`src/rtl/mul_pkg.sv`:
```
// rtl/mul_pkg.sv - shared types and constants for the Booth multiplier
// BOOTH_RADIX4_EN selects radix-4 recoding (bit triples, 2-bit shift); default is radix-2.
package mul_pkg;

  localparam int DEFAULT_WIDTH = 32;

`ifdef BOOTH_RADIX4_EN
  localparam int RECODE_BITS = 3;
  localparam int SHIFT_BITS  = 2;
`else
  localparam int RECODE_BITS = 2;
  localparam int SHIFT_BITS  = 1;
`endif

  typedef enum logic [1:0] {
    IDLE,
    RUN,
    FIN
  } state_t;

  typedef enum logic [2:0] {
    NOP,
    ADD1,
    SUB1,
    ADD2,
    SUB2
  } booth_op_t;

endpackage

```
`src/rtl/booth_encoder.sv`:
```
// rtl/booth_encoder.sv - Booth recoder: low multiplier bits plus Q(-1) to an add/sub operation
// BOOTH_RADIX4_EN selects the radix-4 table over {q1,q0,q-1}; otherwise radix-2 over {q0,q-1}.
module booth_encoder
  import mul_pkg::*;
(
  input  logic [RECODE_BITS-1:0] bits,
  output booth_op_t              op
);

  always_comb begin
    op = NOP;
`ifdef BOOTH_RADIX4_EN
    case (bits)
      3'b001, 3'b010: op = ADD1;
      3'b011:         op = ADD2;
      3'b100:         op = SUB2;
      3'b101, 3'b110: op = SUB1;
      default:        op = NOP;
    endcase
`else
    case (bits)
      2'b01:   op = ADD1;
      2'b10:   op = SUB1;
      default: op = NOP;
    endcase
`endif
  end

endmodule

```
`src/rtl/booth_multiplier.sv`:
```
// rtl/booth_multiplier.sv - sequential signed Booth multiplier (IDLE/RUN/FIN FSM, WIDTH+2 accumulator)
// BOOTH_RADIX4_EN selects radix-4 (WIDTH/2 steps); default radix-2 (WIDTH steps).
module booth_multiplier
  import mul_pkg::*;
#(
  parameter int WIDTH = DEFAULT_WIDTH
) (
  input  logic             clock,
  input  logic             clear,
  input  logic             start,
  input  logic [WIDTH-1:0] multiplicand,
  input  logic [WIDTH-1:0] multiplier,
  output logic             busy,
  output logic             done,
  output logic [WIDTH-1:0] hi,
  output logic [WIDTH-1:0] lo
);

  localparam int N  = WIDTH / SHIFT_BITS;
  localparam int AW = WIDTH + 2;
  localparam int CW = $clog2(N + 1);

  state_t           state_q, state_d;
  logic [AW-1:0]    acc_q, acc_d;
  logic [WIDTH-1:0] q_q, q_d;
  logic             qm1_q, qm1_d;
  logic [WIDTH-1:0] m_q, m_d;
  logic [CW-1:0]    cnt_q, cnt_d;
  logic [WIDTH-1:0] hi_q, hi_d;
  logic [WIDTH-1:0] lo_q, lo_d;
  logic             done_q, done_d;

  booth_op_t              op;
  logic [RECODE_BITS-1:0] recode_bits;
  logic [AW-1:0]          m_ext, m2_ext, sum;
  logic signed [AW+WIDTH:0] step_full, step_shr;

`ifdef BOOTH_RADIX4_EN
  assign recode_bits = {q_q[1:0], qm1_q};
`else
  assign recode_bits = {q_q[0], qm1_q};
`endif

  booth_encoder u_encoder (
    .bits (recode_bits),
    .op   (op)
  );

  assign m_ext  = {{2{m_q[WIDTH-1]}}, m_q};
  assign m2_ext = {m_q[WIDTH-1], m_q, 1'b0};

  // One Booth step: add/sub into the accumulator, then shift {acc,Q,Q(-1)} arithmetically.
  always_comb begin
    sum = acc_q;
    case (op)
      ADD1:    sum = acc_q + m_ext;
      SUB1:    sum = acc_q - m_ext;
      ADD2:    sum = acc_q + m2_ext;
      SUB2:    sum = acc_q - m2_ext;
      default: sum = acc_q;
    endcase
    step_full = {sum, q_q, qm1_q};
    step_shr  = step_full >>> SHIFT_BITS;
  end

  always_comb begin
    state_d = state_q;
    acc_d   = acc_q;
    q_d     = q_q;
    qm1_d   = qm1_q;
    m_d     = m_q;
    cnt_d   = cnt_q;
    hi_d    = hi_q;
    lo_d    = lo_q;
    done_d  = 1'b0;
    case (state_q)
      IDLE: begin
        if (start) begin
          m_d     = multiplicand;
          q_d     = multiplier;
          acc_d   = '0;
          qm1_d   = 1'b0;
          cnt_d   = CW'(N);
          state_d = RUN;
        end
      end
      RUN: begin
        acc_d = step_shr[AW+WIDTH:WIDTH+1];
        q_d   = step_shr[WIDTH:1];
        qm1_d = step_shr[0];
        cnt_d = cnt_q - CW'(1);
        if (cnt_q == CW'(1)) begin
          state_d = FIN;
        end
      end
      FIN: begin
        // The accumulator is sign-extended, so its low WIDTH bits are the true upper half.
        hi_d    = acc_q[WIDTH-1:0];
        lo_d    = q_q;
        done_d  = 1'b1;
        state_d = IDLE;
      end
      default: state_d = IDLE;
    endcase
  end

  always_ff @(posedge clock or posedge clear) begin
    if (clear) begin
      state_q <= IDLE;
      acc_q   <= '0;
      q_q     <= '0;
      qm1_q   <= 1'b0;
      m_q     <= '0;
      cnt_q   <= '0;
      hi_q    <= '0;
      lo_q    <= '0;
      done_q  <= 1'b0;
    end else begin
      state_q <= state_d;
      acc_q   <= acc_d;
      q_q     <= q_d;
      qm1_q   <= qm1_d;
      m_q     <= m_d;
      cnt_q   <= cnt_d;
      hi_q    <= hi_d;
      lo_q    <= lo_d;
      done_q  <= done_d;
    end
  end

  assign busy = (state_q != IDLE);
  assign done = done_q;
  assign hi   = hi_q;
  assign lo   = lo_q;

endmodule

```
`config.mk`:
```
export PLATFORM = ihp-sg13g2
export DESIGN_NAME = booth_multiplier
export DESIGN_NICKNAME = d
export VERILOG_FILES = /design/src/rtl/mul_pkg.sv /design/src/rtl/booth_encoder.sv /design/src/rtl/booth_multiplier.sv
export SDC_FILE = /design/constraint.sdc
export NUM_CORES = 1
export LEC_CHECK = 0
export ABC_AREA = 1
export BUFFER_PORTS_ARGS = -buffer_cell sg13g2_buf_2
export CAP_MARGIN = 20
export CORE_MARGIN = 20
export CORE_UTILIZATION = 60
export CTS_CLUSTER_DIAMETER = 80
export DETAILED_ROUTE_END_ITERATION = 8
export GPL_TIMING_DRIVEN = 0
export MAX_ROUTING_LAYER = Metal4
export PLACE_DENSITY = 0.83
export REMOVE_ABC_BUFFERS = 1
export SETUP_SLACK_MARGIN = 0.1
export SLEW_MARGIN = 15
export SYNTH_ARGS = -nofsm -noshare
export SYNTH_HDL_FRONTEND = slang
export SYNTH_HIERARCHICAL = 1
export SYNTH_SLANG_ARGS = --single-unit
export TNS_END_PERCENT = 1
```
`constraint.sdc`:
```
create_clock -name clock -period 4 [get_ports clock]
set_clock_uncertainty 0.05 [all_clocks]
set_input_delay 0.2 -clock clock [delete_from_list [all_inputs] [get_ports clock]]
set_output_delay 0.2 -clock clock [all_outputs]
set_load 0.01 [all_outputs]
```
`ihp-sg13g2_excerpts/config.mk`:
```
# Some lines of ihp-sg13g2/config.mk
# The design's config.mk overrides what is set with ?=.
export DONT_USE_CELLS += \
sg13g2_lgcp_1 \
sg13g2_sighold \
sg13g2_slgcp_1 \
sg13g2_dfrbp_2
export IO_PLACER_V ?= Metal2
export IO_PLACER_H ?= Metal3
export CORE_MARGIN ?= 17.5
export PLACE_DENSITY ?= 0.65
export MIN_ROUTING_LAYER    ?= Metal2
export MAX_ROUTING_LAYER    ?= Metal5
```
`ihp-sg13g2_excerpts/tech.lef`:
```
# Some lines of ihp-sg13g2/lef/sg13g2_tech.lef
LAYER Metal1
  TYPE ROUTING ;
  DIRECTION HORIZONTAL ;
  PITCH 0.42 ;
  WIDTH 0.16 ;
END Metal1
LAYER Metal2
  TYPE ROUTING ;
  DIRECTION VERTICAL ;
  PITCH 0.48 ;
  WIDTH 0.20 ;
END Metal2
LAYER Metal3
  TYPE ROUTING ;
  DIRECTION HORIZONTAL ;
  PITCH 0.42 ;
  WIDTH 0.20 ;
END Metal3
LAYER Metal4
  TYPE ROUTING ;
  DIRECTION VERTICAL ;
  PITCH 0.48 ;
  WIDTH 0.20 ;
END Metal4
LAYER Metal5
  TYPE ROUTING ;
  DIRECTION HORIZONTAL ;
  PITCH 0.42 ;
  WIDTH 0.20 ;
END Metal5
# Some lines of ihp-sg13g2/lef/sg13g2_stdcell.lef
SITE CoreSite
  CLASS CORE ;
  SIZE 0.48 BY 3.78 ;
END CoreSite
```
`ihp-sg13g2_excerpts/setRC.tcl`:
```
# Some lines of ihp-sg13g2/setRC.tcl
# Resistance in kohm and capacitance in pF, per um of wire. Final timing uses extracted values instead.
set_layer_rc -layer Metal2 -resistance 2.53519E-03 -capacitance 1.69121E-04
set_layer_rc -layer Metal3 -resistance 1.54329E-03 -capacitance 1.82832E-04
set_layer_rc -layer Metal4 -resistance 6.31424E-04 -capacitance 1.66454E-04
set_layer_rc -layer Metal5 -resistance 6.84051E-04 -capacitance 8.57431E-05
set_wire_rc -signal -resistance 2.07259E-03 -capacitance 1.73072E-04
set_wire_rc -clock -resistance 2.48603E-03 -capacitance 1.44812E-04
```
`ihp-sg13g2_excerpts/cells.lib`:
```
/* Parts of the Liberty data used for synthesis and timing (excerpt, values as in the source).
   Cells: for some kinds of gate, the type with the most instances after synthesis (run 1). Some
   cells of the worst setup path after synthesis (run 1) are included. Delay tables are given for
   some arcs of that path, cut to the rows and columns near its slews and loads. Further tables are
   examples, with their first few index points only. Everything else is left out. */
/* ihp-sg13g2/lib/sg13g2_stdcell_typ_1p20V_25C.lib */
library (sg13g2_stdcell_typ_1p20V_25C) {
  delay_model : table_lookup;
  capacitive_load_unit (1,pf);
  leakage_power_unit : "1pW";
  time_unit : "1ns";
  voltage_unit : "1V";
  nom_temperature : 25;
  nom_voltage : 1.2;
  operating_conditions (sg13g2_stdcell_typ_1p20V_25C) {
    process : 1;
    temperature : 25;
    voltage : 1.2;
  }
  lu_table_template (TIMING_DELAY_7x7ds1) {
    variable_1 : input_net_transition;
    variable_2 : total_output_net_capacitance;
  }
  power_lut_template (passive_POWER_7x1ds1) {
    variable_1 : input_transition_time;
  }
  cell (sg13g2_buf_16) {
    area : 45.36;
    pin (X) {
      direction : "output";
      function : "A";
      timing () {
        related_pin : "A";
        timing_sense : positive_unate;
        timing_type : combinational;
        cell_fall (TIMING_DELAY_7x7ds1) {
          index_1 ("0.0186, 0.0966");
          index_2 ("0.001, 0.3744");
          values ( \
            "0.0631229, 0.12956", \
            "0.100157, 0.167888" \
          );
        }
      }
    }
    pin (A) {
      direction : "input";
      capacitance : 0.0170499;
    }
  }
  cell (sg13g2_dfrbpq_1) {
    area : 48.9888;
    cell_leakage_power : 510.516;
    pin (Q) {
      direction : "output";
      function : "IQ";
      timing () {
        related_pin : "CLK";
        timing_sense : non_unate;
        timing_type : rising_edge;
        cell_fall (TIMING_DELAY_7x7ds1) {
          index_1 ("0.0186, 0.0966, 0.174");
          index_2 ("0.001, 0.0234");
          values ( \
            "0.154285, 0.209118", \
            "0.191894, 0.246853", \
            "0.217177, 0.272107" \
          );
        }
      }
    }
    pin (CLK) {
      direction : "input";
      capacitance : 0.00276968;
      internal_power () {
        rise_power (passive_POWER_7x1ds1) {
          index_1 ("0.0186, 0.0966");
          values ( \
            "0.0110468, 0.0106605" \
          );
        }
      }
    }
    pin (D) {
      direction : "input";
      capacitance : 0.00141962;
    }
    pin (RESET_B) {
      direction : "input";
      capacitance : 0.00508666;
    }
    ff (IQ,IQN) {
      clear : "RESET_B'";
      clocked_on : "CLK";
      next_state : "D";
    }
  }
  cell (sg13g2_inv_2) {
    area : 7.2576;
    pin (Y) {
      direction : "output";
      function : "!(A)";
      timing () {
        related_pin : "A";
        timing_sense : negative_unate;
        timing_type : combinational;
        cell_fall (TIMING_DELAY_7x7ds1) {
          index_1 ("0.0186, 0.0966");
          index_2 ("0.001, 0.0468");
          values ( \
            "0.0173028, 0.0716669", \
            "0.0342181, 0.117249" \
          );
        }
      }
    }
    pin (A) {
      direction : "input";
      capacitance : 0.00567488;
    }
  }
  cell (sg13g2_nand2_1) {
    area : 7.2576;
    cell_leakage_power : 81.2456;
    pin (Y) {
      direction : "output";
      function : "!(A*B)";
      timing () {
        related_pin : "A";
        timing_sense : negative_unate;
        timing_type : combinational;
        cell_fall (TIMING_DELAY_7x7ds1) {
          index_1 ("0.0186, 0.0966, 0.174");
          index_2 ("0.001, 0.0234, 0.039");
          values ( \
            "0.0301493, 0.124142, 0.187883", \
            "0.0529312, 0.165599, 0.230177", \
            "0.0657727, 0.201198, 0.27019" \
          );
        }
      }
    }
    pin (A) {
      direction : "input";
      capacitance : 0.00288593;
    }
    pin (B) {
      direction : "input";
      capacitance : 0.00297812;
    }
  }
  cell (sg13g2_nor2_1) {
    area : 7.2576;
    cell_leakage_power : 82.9235;
    pin (Y) {
      direction : "output";
      function : "!(A+B)";
    }
    pin (A) {
      direction : "input";
      capacitance : 0.00304068;
    }
    pin (B) {
      direction : "input";
      capacitance : 0.00291906;
    }
  }
  cell (sg13g2_nor3_2) {
    area : 16.3296;
    pin (Y) {
      direction : "output";
      function : "!(A+B+C)";
      timing () {
        related_pin : "C";
        timing_sense : negative_unate;
        timing_type : combinational;
        cell_rise (TIMING_DELAY_7x7ds1) {
          index_1 ("0.0186, 0.0966");
          index_2 ("0.001, 0.0468");
          values ( \
            "0.0462979, 0.253526", \
            "0.0695274, 0.282839" \
          );
        }
      }
    }
    pin (A) {
      direction : "input";
      capacitance : 0.00575969;
    }
    pin (B) {
      direction : "input";
      capacitance : 0.0057518;
    }
    pin (C) {
      direction : "input";
      capacitance : 0.00557185;
    }
  }
  cell (sg13g2_o21ai_1) {
    area : 9.072;
    cell_leakage_power : 126.64;
    pin (Y) {
      direction : "output";
      function : "!((A1+A2)*B1)";
    }
    pin (A1) {
      direction : "input";
      capacitance : 0.00337155;
    }
    pin (A2) {
      direction : "input";
      capacitance : 0.0033406;
    }
    pin (B1) {
      direction : "input";
      capacitance : 0.00320963;
    }
  }
}
```
# [Word level (Yosys, flattened, before mapping)]
# Index checks and enable logic that the tools add are counted.
[word_totals] regBits=172 latchBits=0 ram_bits=0 mem_bits_ro=0 inputBits=67 word_cells=45 mem_count=0
[op_classes] add_sub_neg=5 n_mul=0 div=0 magnitude_cmp=0 eq_ne=11 n_shift=0 n_mux=14 bitwise_logic=0 n_reduce_logical=6
[ops] op="$pmux W34 S4" n=1
[ops] op="$add A34 B34 Y34" n=2
[ops] op="$pmux W34 S2" n=1
[ops] op="$sub A34 B34 Y34" n=2
[ops] op="$pmux W32 S2" n=1
[ops] op="$mux W34" n=1
[ops] op="$mux W32" n=1
[ops] op="$pmux W6 S2" n=1
[ops] op="$pmux W2 S2" n=2
[ops] op="$eq A3 B2 Y1 const B" n=2
[ops] op="$eq A6 B1 Y1 const B" n=1
[ops] op="$mux W6" n=1
[ops] op="$reduce_and A2 Y1" n=3
[ops] op="$sub A6 B1 Y6 const B" n=1
[ops] op="$eq A2 B1 Y1 const B" n=2
[ops] op="$eq A2 B2 Y1 const B" n=2
[ops] op="$mux W2" n=2
[ops] op="$ne A2 B2 Y1 const B" n=2
[ops] op="$reduce_bool A2 Y1" n=2
[ops] op="$eq A3 B1 Y1 const B" n=1
[ops] op="$eq A3 B3 Y1 const B" n=1
[ops] op="$logic_not A2 Y1" n=1
[ops] op="$mux W1" n=2
[ops] op="$pmux W1 S2" n=1

# [Logic depth before layout (Yosys ltp)]
# Gate-level depths: netlist (run 1).
[depth] depth_word=5 depth_mapped=49 depth_no_buf=48

# [Cells and area by module]
# Netlist (run 1), hierarchy kept.
[by_module_without_submodules] module="booth_multiplier" n_inst=1 cells_each=1514 area_each_um2=19716.9
[by_module_without_submodules] module="booth_encoder" n_inst=1 cells_each=6 area_each_um2=50.8

# [Least setup slack after synthesis (run 1)]
# OpenSTA, ideal clock, no wires.
[synth_timing] path_kind="register -> register" startpoint="reg m_q[0]" endpoint="reg acc_q[32]" setup_time_ns=0.120 t_arrival_ns=3.387 t_required_ns=3.830 path_slack_ns=0.443 stages_incl_launch_ff=50 path_buffers=1 cell_sequence="dfrbpq_1 buf_16 nor2_2 nand4_1 nand2b_2 nor3_2 nand3_1 nor2_2 nand2_2 nor2_2 inv_2 nor2_2 inv_2 nor2_2 inv_2 nor2_2 inv_2 nor2_2 (+14 left out) a21o_1 and2_1 nand2_2 o21ai_1 nor2_2 nand2b_2 nor2b_2 nand3_1 nand2_2 nand2_2 nand2_2 nand2_2 nand2_2 nand2_1 nand2_1 nand2_2 nand2_2 nand2_2"
[synth_via] elab_chain_len=3 elab_cells_between_ends=6
[synth_rtl] element="start: declaration" line="booth_multiplier.sv:27" rtl="logic [WIDTH-1:0] m_q, m_d;"
[synth_rtl] element="start signal: assignment" line="booth_multiplier.sv:123" rtl="m_q <= m_d;"
[synth_rtl] element="$sub A34 B34 Y34 (tied with other cells)" line="booth_multiplier.sv:59" rtl="SUB2: sum = acc_q - m2_ext;"
[synth_rtl] element="$pmux W34 S4 (*)" line="booth_multiplier.sv:55" rtl="case (op)"
[synth_rtl] element="$pmux W34 S2 (*)" line="booth_multiplier.sv:76" rtl="case (state_q)"
[synth_rtl] element="end signal: assignment" line="booth_multiplier.sv:110" rtl="acc_q <= '0;"
[synth_rtl] element="end signal: assignment" line="booth_multiplier.sv:120" rtl="acc_q <= acc_d;"
[synth_rtl] element="end: declaration" line="booth_multiplier.sv:24" rtl="logic [AW-1:0] acc_q, acc_d;"
# Every way passes the cells marked *; elsewhere a longest branch is shown, timed or not.
# A chain may end at the register's enable or synchronous reset.

# [Final worst setup path (run 1)]
[layout_timing] startpoint="reg q_q[0]" endpoint="reg acc_q[6]"
[layout_via] elab_chain_len=5 elab_cells_between_ends=9
[layout_rtl] element="start: declaration" line="booth_multiplier.sv:25" rtl="logic [WIDTH-1:0] q_q, q_d;"
[layout_rtl] element="start signal: assignment" line="booth_multiplier.sv:121" rtl="q_q <= q_d;"
[layout_rtl] element="$eq A2 B2 Y1 or $eq A2 B1 Y1 (tied branches)" line="booth_encoder.sv:21" rtl="case (bits)"
[layout_rtl] element="$pmux W2 S2 (*)" line="booth_encoder.sv:21"
[layout_rtl] element="via op[1]" line="booth_multiplier.sv:33" rtl="booth_op_t op;"
[layout_rtl] element="$eq A3 B3 Y1 (tied with other cells)" line="booth_multiplier.sv:55"
[layout_rtl] element="$pmux W34 S4 (*)" line="booth_multiplier.sv:55"
[layout_rtl] element="$pmux W34 S2 (*)" line="booth_multiplier.sv:76"
# The timed path passes the listed nets; every way through them passes the cells marked *.

# [Use of the excerpt's cells after synthesis (run 1)]
[synth_cells_by_type] cell_type="nand2_1" n=273 area_um2=1981.3
[synth_cells_by_type] cell_type="nor2_1" n=227 area_um2=1647.5
[synth_cells_by_type] cell_type="o21ai_1" n=172 area_um2=1560.4
[synth_cells_by_type] cell_type="dfrbpq_1" n=171 area_um2=8377.1
[synth_cells_by_type] cell_type="inv_2" n=11 area_um2=79.8
[synth_cells_by_type] cell_type="nor3_2" n=2 area_um2=32.7
[synth_cells_by_type] cell_type="buf_16" n=1 area_um2=45.4
[synth_cells_by_type] cell_type="other types (25)" n=663 area_um2=6043.6
[synth_cells_by_type] cell_type="total" n=1520 area_um2=19767.7

# [Worst setup path after synthesis (run 1), arc by arc]
# OpenSTA, ideal clock, no wires.
[synth_launch] path_kind="register -> register" launch_clock_arrival_ns=0.0000
[synth_path_arcs] cell_type="dfrbpq_1" pins="CLK->Q" edges="rise->fall" input_transition_ns=0.0000 fanout=1 load_pF=0.0168 cell_delay_ns=0.1839
[synth_path_arcs] cell_type="buf_16" pins="A->X" edges="fall->fall" input_transition_ns=0.0597 fanout=7 load_pF=0.0254 cell_delay_ns=0.0870
[synth_path_arcs] cell_type="nor2_2" pins="B->Y" edges="fall->rise" input_transition_ns=0.0222 fanout=4 load_pF=0.0139 cell_delay_ns=0.0715
[synth_path_arcs] cell_type="nand4_1" pins="A->Y" edges="rise->fall" input_transition_ns=0.0774 fanout=2 load_pF=0.0072 cell_delay_ns=0.1282
[synth_path_arcs] cell_type="nand2b_2" pins="A_N->Y" edges="fall->fall" input_transition_ns=0.1223 fanout=3 load_pF=0.0133 cell_delay_ns=0.1592
[synth_path_arcs] cell_type="nor3_2" pins="C->Y" edges="fall->rise" input_transition_ns=0.0600 fanout=4 load_pF=0.0140 cell_delay_ns=0.1185
[synth_path_arcs] cell_type="nand3_1" pins="A->Y" edges="rise->fall" input_transition_ns=0.1275 fanout=3 load_pF=0.0128 cell_delay_ns=0.1574
[synth_path_arcs] cell_type="nor2_2" pins="B->Y" edges="fall->rise" input_transition_ns=0.1401 fanout=2 load_pF=0.0108 cell_delay_ns=0.0976
[synth_path_arcs] cell_type="nand2_2" pins="A->Y" edges="rise->fall" input_transition_ns=0.0818 fanout=2 load_pF=0.0105 cell_delay_ns=0.0691
[synth_path_arcs] cell_type="nor2_2" pins="B->Y" edges="fall->rise" input_transition_ns=0.0539 fanout=2 load_pF=0.0109 cell_delay_ns=0.0732
[synth_path_arcs] cell_type="inv_2" pins="A->Y" edges="rise->fall" input_transition_ns=0.0678 fanout=1 load_pF=0.0055 cell_delay_ns=0.0350
[synth_path_arcs] cell_type="nor2_2" pins="B->Y" edges="fall->rise" input_transition_ns=0.0232 fanout=2 load_pF=0.0109 cell_delay_ns=0.0627
[synth_path_arcs] cell_type="(+26 left out)"
[synth_path_arcs] cell_type="nor2b_2" pins="A->Y" edges="fall->rise" input_transition_ns=0.0528 fanout=1 load_pF=0.0031 cell_delay_ns=0.0463
[synth_path_arcs] cell_type="nand3_1" pins="C->Y" edges="rise->fall" input_transition_ns=0.0376 fanout=1 load_pF=0.0055 cell_delay_ns=0.0909
[synth_path_arcs] cell_type="nand2_2" pins="A->Y" edges="fall->rise" input_transition_ns=0.0752 fanout=2 load_pF=0.0108 cell_delay_ns=0.0518
[synth_path_arcs] cell_type="nand2_2" pins="A->Y" edges="rise->fall" input_transition_ns=0.0426 fanout=1 load_pF=0.0055 cell_delay_ns=0.0447
[synth_path_arcs] cell_type="nand2_2" pins="A->Y" edges="fall->rise" input_transition_ns=0.0351 fanout=2 load_pF=0.0086 cell_delay_ns=0.0362
[synth_path_arcs] cell_type="nand2_2" pins="A->Y" edges="rise->fall" input_transition_ns=0.0350 fanout=1 load_pF=0.0055 cell_delay_ns=0.0425
[synth_path_arcs] cell_type="nand2_2" pins="A->Y" edges="fall->rise" input_transition_ns=0.0336 fanout=2 load_pF=0.0059 cell_delay_ns=0.0315
[synth_path_arcs] cell_type="nand2_1" pins="A->Y" edges="rise->fall" input_transition_ns=0.0355 fanout=1 load_pF=0.0028 cell_delay_ns=0.0432
[synth_path_arcs] cell_type="nand2_1" pins="A->Y" edges="fall->rise" input_transition_ns=0.0321 fanout=1 load_pF=0.0057 cell_delay_ns=0.0406
[synth_path_arcs] cell_type="nand2_2" pins="A->Y" edges="rise->fall" input_transition_ns=0.0383 fanout=1 load_pF=0.0055 cell_delay_ns=0.0434
[synth_path_arcs] cell_type="nand2_2" pins="A->Y" edges="fall->rise" input_transition_ns=0.0373 fanout=1 load_pF=0.0057 cell_delay_ns=0.0323
[synth_path_arcs] cell_type="nand2_2" pins="A->Y" edges="rise->fall" input_transition_ns=0.0274 fanout=1 load_pF=0.0014 cell_delay_ns=0.0311
[synth_capture] t_arrival_ns=3.3871 t_required_ns=3.8297 path_slack_ns=0.4426

==> results.md, run 1 <==
* Run status: finished with violations
* Violated checks: max-fanout violations, negative setup slack
* Metal2 Wirelength at 28000 um
* Clock Path Buffers at 3
* Dominant cells by area after synthesis: dfrbpq_1 (42%), nand2_1 (10%), nor2_1 (8.3%), o21ai_1 (7.9%), a21oi_1 (6.7%)
* Mapped cell area at 19800 um^2
* CTS H-Tree Depth at 5
* Min Hold Slack at 0.0413 ns
* Total congestion overflow at 0
* Synthesized flop and latch total at 171
* Chip height at 222 um
* Tmin final at 5.09 ns
* Clock latency on the worst-skew pair at 0.40 ns
* Reg2reg path depth at 54
* Worst r2r dst: acc_q[6]
* Crit Path Max Fanout at 5
* Fin cells at 2089
* Worst Path Required at 4.19 ns
* Diodes inserted at 0
* I/O Pins at 133
* Number of global-route vias before repair at 12300
* Critical-path top delay cell: dfrbpq_2
* Fin util at 80.7%
* Tapcells at 0
* Hold path start: multiplier[19]
* Antenna violations before repair at 0
* Metal3 Wirelength at 23500 um
* Worst Setup End Kind: flip-flop
* Initial DRC Count at 1426
* Crit Reg-Reg Startpoint: q_q[0]
* Maximum clock rate at 196 MHz
* Syn avg cell area at 13.0 um^2
* Final Net Count at 2147
* Crit path DAT at 5.29 ns
* WL per Instance at 29.2 um
* Core region area at 32100 um^2
* Fin crit share at 127%
* Setup ws final at -1.09 ns
* GRT Resource Usage Total at 19.6%
* Via count at 13800
* Dominant synthesized flop cell: dfrbpq_1
* FF-to-FF setup slack at -1.09 ns
* Unrepaired setup endpoints after global routing: yes
* CTS buffer count at 49
* Clock sink count at 171
* Post-synthesis instance total at 1520
* YS warnings at 4
* Die X at 222 um
* Top-count cell post-synth: nand2_1
* P&R area growth vs syn at 31.3%
* Gpl congestion at 0.608
* Die Area at 49100 um^2
* Register area share after synthesis at 42.4%
* Place WS at -0.267 ns
* Most instantiated cells after synthesis: nand2_1 (273), nor2_1 (227), o21ai_1 (172)
* Num rows at 47
* Setup CP Type: reg2reg
* Clk Tree Root Cell: buf_8
* Post-DR vias/cell at 6.61
* Hold Crit Class: in2reg
* Share of layout cells above drive strength 1 at 14.1%
* Drt drc at 0
* CP max stage delay at 0.21 ns
* First-pass GRT wire length at 81200 um
* Max-slew headroom at 29.7%
* Placed cells at 1705
* Starting Density at 61.5%
* Max-fanout violation count at 1
* CP Launch Type: flip-flop
* Largest net degree at the start of global routing at 63
* Actual slew at the worst max-slew pin at 1.76 ns
* Final Hold Fails at 0
* Number of port buffers at 132
* Crit path top cell by count: buf_1
* Top cell type's share of synthesized area at 42.4%
* Hold Path Cell Cnt at 3
* Max Cap Violations at 0
* Worst-path clk slew at 0.04 ns
* HPWL after DPL at 33700 um
* Final setup fails at 14
* Synth unique cells at 32
* Drt total wl at 61000 um
* Metal4 WL at 9520 um
* TritonRoute pass-1 iters at 5
* Hold path endpoint: q_q[19]
* Area leader, netlist: dfrbpq_1
* Final Slew Violations at 0
* CTS tree: done
* Remaining antenna violation count at 0
[layout make-up]
| class | instances | area [um^2] |
|---|---|---|
| clock buffers | 49 | 1500 |
| repair buffers | 577 | 5060 |
| fillers | 1243 | 6190 |
| tie cells | 1 | 7.26 |
| clock inverters | 11 | 59.9 |
| inverters | 136 | 778 |
| multi-input cells | 1144 | 10200 |
| flip-flops and latches | 171 | 8390 |
[repair_timing]
| item | 4_1_cts | 5_1_grt |
|---|---|---|
| setup buffers | 183 | 83 |
| hold buffers | 55 | 3 |
| endpoints found under the setup margin | 8 | 15 |
| pin swaps | 29 | 11 |
| gates resized for setup | 29 | 38 |
| hold endpoints to repair | 55 | 3 |
[placed cells by master (no fill, tap or decap), types with 22 or more instances in the layout]
cell type and n:
nor2b_1 47, buf_1 364, a21o_1 24, buf_8 35, nor2_2 22, o21ai_1 172, a21oi_1 142, buf_2 152
dfrbpq_1 166, nand2_2 31, nand3b_1 26, a22oi_1 53, nand3_1 68, nand2_1 261, dlygate4sd3_1 58, xnor2_1 31
nor2_1 221, inv_1 132
[cells by family after synthesis]
family | share of synthesized area (%)
compound gates | 19.2
buf+inv | 6.78
mux | 0.0918
flops | 42.4
other cells | 0.0367
xor+xnor | 2.35
simple gates | 29.2
[critical path: cells and delay by family, from the launching register on]
family                 cells  cell delay [ns]
buffers and inverters     40             3.22
AO/OA/AOI/OAI              3             0.33
AND/OR/NAND/NOR           11             1.14
flip-flops                 1             0.21
[registers in the layout (all words and copies together), names as in the netlist]
register / cells
hi: 32
m_q: 32
done: 1
q_q: 32
lo: 32
state_q: 2
cnt_q: 6
acc_q: 33
qm1_q: 1
[worst max path at each step]
stage / start / endpoint / slack, ns / cells past startpoint
6_report: q_q[0] / acc_q[6] / -1.09 / 54
5_1_grt: q_q[0] / acc_q[6] / -1.22 / 54
4_1_cts: m_q[0] / acc_q[31] / 0.1 / 48
3_5_place_dp: m_q[0] / acc_q[31] / -0.27 / 48
3_3_place_gp: state_q[0] / q_q[25] / -2.88 / 6
2_1_floorplan: qm1_q / acc_q[31] / 0.01 / 43
[stage by stage]
step           area, um^2  setup TNS, ns
5_1_grt             26000         -10.83
3_3_place_gp        20400        -285.09
2_1_floorplan       19200              0
6_report            26000          -6.74
4_1_cts             25200              0
3_5_place_dp        21300          -1.10
[per-layer routing]
layer	up-vias	GRT usage, %	part of all wire, %
Metal3	1309	19.7	39
Metal4	0	2.71	16
Metal1	6273	-	-
Metal2	6225	36.2	46
Metal5	-	-	0
Power of run 1 is left out: the tool's default activity adds up to more than one toggle a clock period on the data nets, which glitch-free logic cannot reach.
==> run 2, diff against run 1 <==
--- a/config.mk
+++ b/config.mk
@@ -5,11 +5,10 @@
 export SDC_FILE = /design/constraint.sdc
 export NUM_CORES = 1
 export LEC_CHECK = 0
-export ABC_AREA = 1
 export BUFFER_PORTS_ARGS = -buffer_cell sg13g2_buf_2
 export CAP_MARGIN = 20
 export CORE_MARGIN = 20
-export CORE_UTILIZATION = 60
+export CORE_UTILIZATION = 62
 export CTS_CLUSTER_DIAMETER = 80
 export DETAILED_ROUTE_END_ITERATION = 8
 export GPL_TIMING_DRIVEN = 0
==> results.md, run 2 <==
* Actual slew at the worst max-slew pin at 2.42 ns (+0.660 ns)
* Final Slew Violations at 0 (unchanged)
* Clock sink count at 171 (unchanged)
* Via count at 15800 (+14%)
* Grt peak-use layer: Metal2
* FF-to-FF setup slack at 0.24 ns (+1.33 ns)
* Max Cap Violations at 0 (unchanged)
* Place WS at -0.461 ns (-0.193 ns)
* Metal2 GRT Util at 36.8% (+0.57 points)
* Hold path start: multiplier[7]
* Violated checks: max-fanout violations
* Post-synthesis instance total at 1918 (+26%)
* Tapcells at 0 (unchanged)
* Setup CP Type: reg2reg
* Top-count cell post-synth: o21ai_1
* Most frequent cells in the layout: buf_1 (237), o21ai_1 (210), nand2_1 (207)
* Num rows at 53 (+13%)
* Max reg flops at 33 (unchanged)
* Clock latency on the worst-skew pair at 0.38 ns (-0.02 ns)
* Syn avg cell area at 13.5 um^2 (+3.5%)
* Setup ws final at 0.236 ns (+1.33 ns)
* Mapped cell area at 25800 um^2 (+31%)
* Leading cell type in the layout, fill and taps excluded: buf_1
* GR Util Metal3 at 22.0% (+2.3 points)
* Area leader, netlist: dfrbpq_1
* Remaining antenna violation count at 0 (unchanged)
* Initial DRC Count at 1553 (+8.9%)
* Die X at 244 um (+10%)
* Largest net degree at the start of global routing at 53 (-16%)
* Crit Reg-Reg Startpoint: m_q[0]
* Final setup fails at 0 (-14)
* Worst Setup End Kind: flip-flop
* TritonRoute pass-1 iters at 5 (unchanged)
* Worst Path Required at 4.20 ns (about the same)
* Worst r2r dst: acc_q[31]
* Crit path DAT at 3.96 ns (-1.33 ns)
* Total congestion overflow at 0 (unchanged)
* Synth unique cells at 36 (+13%)
* YS warnings at 4 (unchanged)
* I/O Pins at 133 (unchanged)
* CTS buffer count at 49 (unchanged)
* HPWL after DPL at 47600 um (+41%)
* CTS H-Tree Depth at 5 (unchanged)
* Top reg by flops: acc_q
* Final Hold Fails at 0 (unchanged)
* Metal3 Wirelength at 29300 um (+25%)
* Post-DR vias/cell at 7.14 (+8.0%)
* Hold Crit Class: in2reg
* Crit Path Max Fanout at 8 (+3)
* Max-fanout violation count at 1 (unchanged)
* Die Area at 59600 um^2 (+21%)
* Fin crit share at 94.1% (-33 points)
* CP Launch Type: flip-flop
* Run status: finished with violations
* Antenna violations before repair at 0 (unchanged)
* Starting Density at 63.3% (+1.8 points)
* Hold Path Cell Cnt at 3 (unchanged)
* Unrepaired setup endpoints after global routing: yes
* Number of global-route vias before repair at 14700 (+20%)
* Clk Tree Root Cell: buf_8
* Final Net Count at 2273 (+5.9%)
* Drt total wl at 68000 um (+12%)
* CTS tree: done
* Number of port buffers at 132 (unchanged)
* Most instantiated cells after synthesis: o21ai_1 (210), nand2_1 (208), buf_1 (171), dfrbpq_1 (171), a21oi_1 (142)
* Drt drc at 0 (unchanged)
* Chip height at 244 um (+10%)
* Core region area at 40800 um^2 (+27%)
* First-pass GRT wire length at 103000 um (+27%)
* GRT Resource Usage Total at 20.2% (+0.67 points)
* Reg2reg path depth at 24 (-56%)
* Dominant cells by area after synthesis: dfrbpq_1 (32%), o21ai_1 (7.4%), xnor2_1 (6.2%), nand2_1 (5.8%), mux2_1 (5.7%)
* Hold path endpoint: q_q[7]
* Worst-path clk slew at 0.03 ns (about the same)
* P&R area growth vs syn at 15.5%
* Max-slew headroom at 3.33% (-26 points)
* Gpl congestion at 0.601 (-1.2%)
* Dominant synthesized flop cell: dfrbpq_1
* Tmin final at 3.76 ns (-1.33 ns)
* Top cell type's share of synthesized area at 32.4% (-9.9 points)
* Metal4 Use GR at 1.44% (-1.3 points)
* Metal4 WL at 7820 um (-18%)
* Share of layout cells above drive strength 1 at 11.6% (-2.5 points)
* Maximum clock rate at 266 MHz (+35%)
* Synthesized flop and latch total at 171 (unchanged)
* Clock Path Buffers at 3 (unchanged)
* Metal2 Wirelength at 30900 um (+11%)
* Diodes inserted at 0 (unchanged)
* Register area share after synthesis at 32.4% (-9.9 points)
* WL per Instance at 30.7 um (+5.2%)
## run 2: worst max path at each step
stage               depth (start not counted)        end   start  slack [ns]
floorplan                                  17  acc_q[31]  m_q[1]       -0.57
global placement                           17  acc_q[32]  m_q[1]       -2.02
detailed placement                         22  acc_q[31]  m_q[0]       -0.46
CTS                                        24  acc_q[30]  m_q[0]         0.1
global route                               28  acc_q[31]  m_q[0]      -0.004
finish                                     24  acc_q[31]  m_q[0]        0.24
## run 2: metal layers
metal   part of all wire (%)  vias to the layer above
Metal1                     -                     7354
Metal2                    45                     7262
Metal3                    43                     1193
Metal4                    11                        0
Metal5                     0                        -
## run 2: cell families after synthesis
family / count (synthesis) / share of synthesized area, %
DFF: 171 / 32.4
AOI/OAI and AO/OA: 497 / 19.4
muxes: 81 / 5.69
xor gates and xnor gates: 155 / 8.71
and+or+nand+nor: 711 / 24.5
buffers and inverters: 302 / 9.24
other: 1 / 0.0281
## run 2: cell type report
type,count,area (um^2)
fill,1817,10900
timing repair buffer,474,4400
inverter,65,354
clock inverter,11,59.9
sequential,171,8380
multi-input combinational,1444,15100
clock buffer,49,1500
tie,1,7.26
## run 2: metrics by stage
stage               util, %  area, um^2  hold slack [ns]  setup TNS, ns  std cells
floorplan                 -       23800            0.220          -3.52       1681
global placement       61.3       25000            0.221        -152.35       1813
detailed placement     65.3       26600            0.225          -2.25       2036
CTS                    72.0       29400          0.00175              0       2175
global route           73.2       29800          0.00558       -0.00445       2215
finish                 73.2       29800           0.0322              0       2215
## run 2: critical path, stage by stage, from the launching register on
cell      delay (ns)
dfrbpq_1        0.17
buf_2           0.11
buf_2           0.13
or4_1           0.20
buf_1           0.17
buf_2           0.18
nor3_2          0.16
buf_4           0.18
a221oi_1        0.08
a221oi_1        0.29
nor4_1          0.12
or4_1           0.26
or2_1           0.13
or4_1           0.19
a21oi_2         0.11
or4_1           0.13
a221oi_1        0.07
buf_2           0.11
a221oi_1        0.20
o21ai_1         0.09
buf_2           0.11
mux2_1          0.14
nand4_1         0.11
nand3_1         0.08
nand3_1         0.09
## run 2: repair_timing
item                                    CTS  global route
endpoints found under the setup margin   14            13
gates resized for setup                  15            44
setup buffers                            19            40
endpoints found under the hold margin    60             0
hold buffers                             60             0
pin swaps                                13            26
Power of run 2 is left out for the same reason.
==> run 3, diff against run 2 <==
--- a/config.mk
+++ b/config.mk
@@ -13,10 +13,10 @@
 export DETAILED_ROUTE_END_ITERATION = 8
 export GPL_TIMING_DRIVEN = 0
 export MAX_ROUTING_LAYER = Metal4
-export PLACE_DENSITY = 0.83
+export PLACE_DENSITY = 0.9
+export RECOVER_POWER = 100
 export REMOVE_ABC_BUFFERS = 1
 export SETUP_SLACK_MARGIN = 0.1
-export SLEW_MARGIN = 15
 export SYNTH_ARGS = -nofsm -noshare
 export SYNTH_HDL_FRONTEND = slang
 export SYNTH_HIERARCHICAL = 1
==> results.md, run 3 (synthesis gave the netlist of run 2 again) <==
* Worst Path Required at 4.19 ns (about the same)
* Die X at 244 um (unchanged)
* Tapcells at 0 (unchanged)
* Worst Setup End Kind: flip-flop
* Final Hold Fails at 0 (unchanged)
* HPWL after DPL at 47600 um (-0.17%)
* Leading cell type in the layout, fill and taps excluded: buf_1
* Crit path DAT at 4.07 ns (+0.11 ns)
* CP max stage delay at 0.22 ns (-0.07 ns)
* CTS H-Tree Depth at 5 (unchanged)
* Remaining antenna violation count at 0 (unchanged)
* Starting Density at 63.3% (unchanged)
* Final Net Count at 2287 (+0.62%)
* Gpl congestion at 0.596 (-0.77%)
* Crit path top cell by count: buf_2
* CTS buffer count at 49 (unchanged)
* Run status: finished with violations
* Hold Crit Class: in2reg
* Crit Path Max Fanout at 8 (unchanged)
* Num rows at 53 (unchanged)
* TritonRoute pass-1 iters at 5 (unchanged)
* Clock latency on the worst-skew pair at 0.38 ns (about the same)
* Max-fanout violation count at 1 (unchanged)
* CP bufs+invs at 10 (+3)
* Final setup fails at 0 (unchanged)
* Antenna violations before repair at 0 (unchanged)
* Setup CP Type: reg2reg
* Tmin final at 3.88 ns (+0.116 ns)
* Core region area at 40800 um^2 (unchanged)
* Post-DP Area at 26600 um^2 (unchanged)
* WL per Instance at 31.5 um (+2.5%)
* Via count at 16600 (+4.7%)
* Clock sink count at 171 (unchanged)
* Clock Path Buffers at 3 (unchanged)
* Share of layout cells above drive strength 1 at 8.93% (-2.7 points)
* CP Launch Type: flip-flop
* Number of port buffers at 132 (unchanged)
* I/O Pins at 133 (unchanged)
* Max reg flops at 33 (unchanged)
* CTS tree: done
* Actual slew at the worst max-slew pin at 2.42 ns (-0.00289 ns)
* Final Instance Area at 29800 um^2 (about the same)
* GRT Resource Usage Total at 20.7% (+0.43 points)
* Fillers at 1759 (-3.2%)
* Max-slew headroom at 3.45% (+0.12 points)
* P&R area growth vs syn at 15.6% (about the same)
* Largest net degree at the start of global routing at 53 (unchanged)
* Drt drc at 0 (unchanged)
* Diodes inserted at 0 (unchanged)
* Initial DRC Count at 1890 (+22%)
* Final Slew Violations at 0 (unchanged)
* Cell family with most CP delay: simple AND/OR/NAND/NOR gates
* Number of global-route vias before repair at 14900 (+1.4%)
* Drt total wl at 70200 um (+3.2%)
* Critical-path top delay cell: or4_1
* Chip height at 244 um (unchanged)
* Clk Tree Root Cell: buf_8
* Fin crit share at 97.0% (+2.9 points)
* Most frequent cells in the layout: buf_1 (317), o21ai_1 (210), nand2_1 (206)
* Top reg by flops: acc_q
* Post-DR vias/cell at 7.43 (+4.1%)
* Total congestion overflow at 0 (unchanged)
* Worst-path clk slew at 0.03 ns (about the same)
* First-pass GRT wire length at 106000 um (+2.6%)
* Maximum clock rate at 258 MHz (-3.0%)
* Die Area at 59600 um^2 (unchanged)
* Violated checks: max-fanout violations
* Max Cap Violations at 0 (unchanged)
## run 3: routing by layer
| metal | global-route usage, % | routed length, um |
|---|---|---|
| Metal2 | 38.0 | 30900 |
| Metal3 | 21.5 | 29100 |
| Metal4 | 2.23 | 10200 |
| Metal5 | - | 0 |
## run 3: worst paths after layout
kind                               startpoint  cells after the start  slack [ns]   endpoint
worst max-delay path                   m_q[2]                     27        0.12  acc_q[31]
worst min-delay path            multiplier[3]                      3        0.03     q_q[3]
worst max register to register         m_q[2]                     27        0.12  acc_q[31]
worst min register to register         hi[16]                      2        0.23     hi[16]
max in group asynchronous               clear                      6        2.95     m_q[2]
min in group asynchronous               clear                      4        0.41    q_q[26]
## run 3: what timing repair did
| action | 4_1_cts | 5_1_grt |
|---|---|---|
| hold buffers | 59 | 0 |
| pin swaps | 15 | 36 |
| endpoints found under the setup margin | 14 | 13 |
| gates resized for setup | 20 | 44 |
| endpoints found under the hold margin | 59 | 0 |
| setup buffers | 22 | 52 |
## run 3: layout make-up
cell class	count	area, um^2	area share (%)
timing repair buffer	488	4370	14.6
sequential	171	8380	28.1
multi-input combinational	1444	15200	50.8
inverter	65	354	1.19
tie	1	7.26	0.0243
clock buffer	49	1500	5.04
clock inverter	11	59.9	0.201
## run 3: tightest hold or removal path: cells and delay by family
family | cells | cell delay (ns)
AOI/OAI and AO/OA | 2 | 0.15
buffers and inverters | 1 | 0.06
## run 3: through the flow
stage	hold slack [ns]	utilization (%)	std cells	TNS, ns	worst slack (ns)
2_1_floorplan	0.220	-	1681	-3.52	-0.571
3_3_place_gp	0.221	61.3	1813	-157.78	-1.94
3_5_place_dp	0.227	65.3	2036	-2.29	-0.389
4_1_cts	0.0173	72.1	2177	0	0.0756
5_1_grt	0.0145	73.2	2229	-0.00609	-0.00609
6_report	0.0343	73.2	2229	0	0.120
Power of run 3 is left out for the same reason.
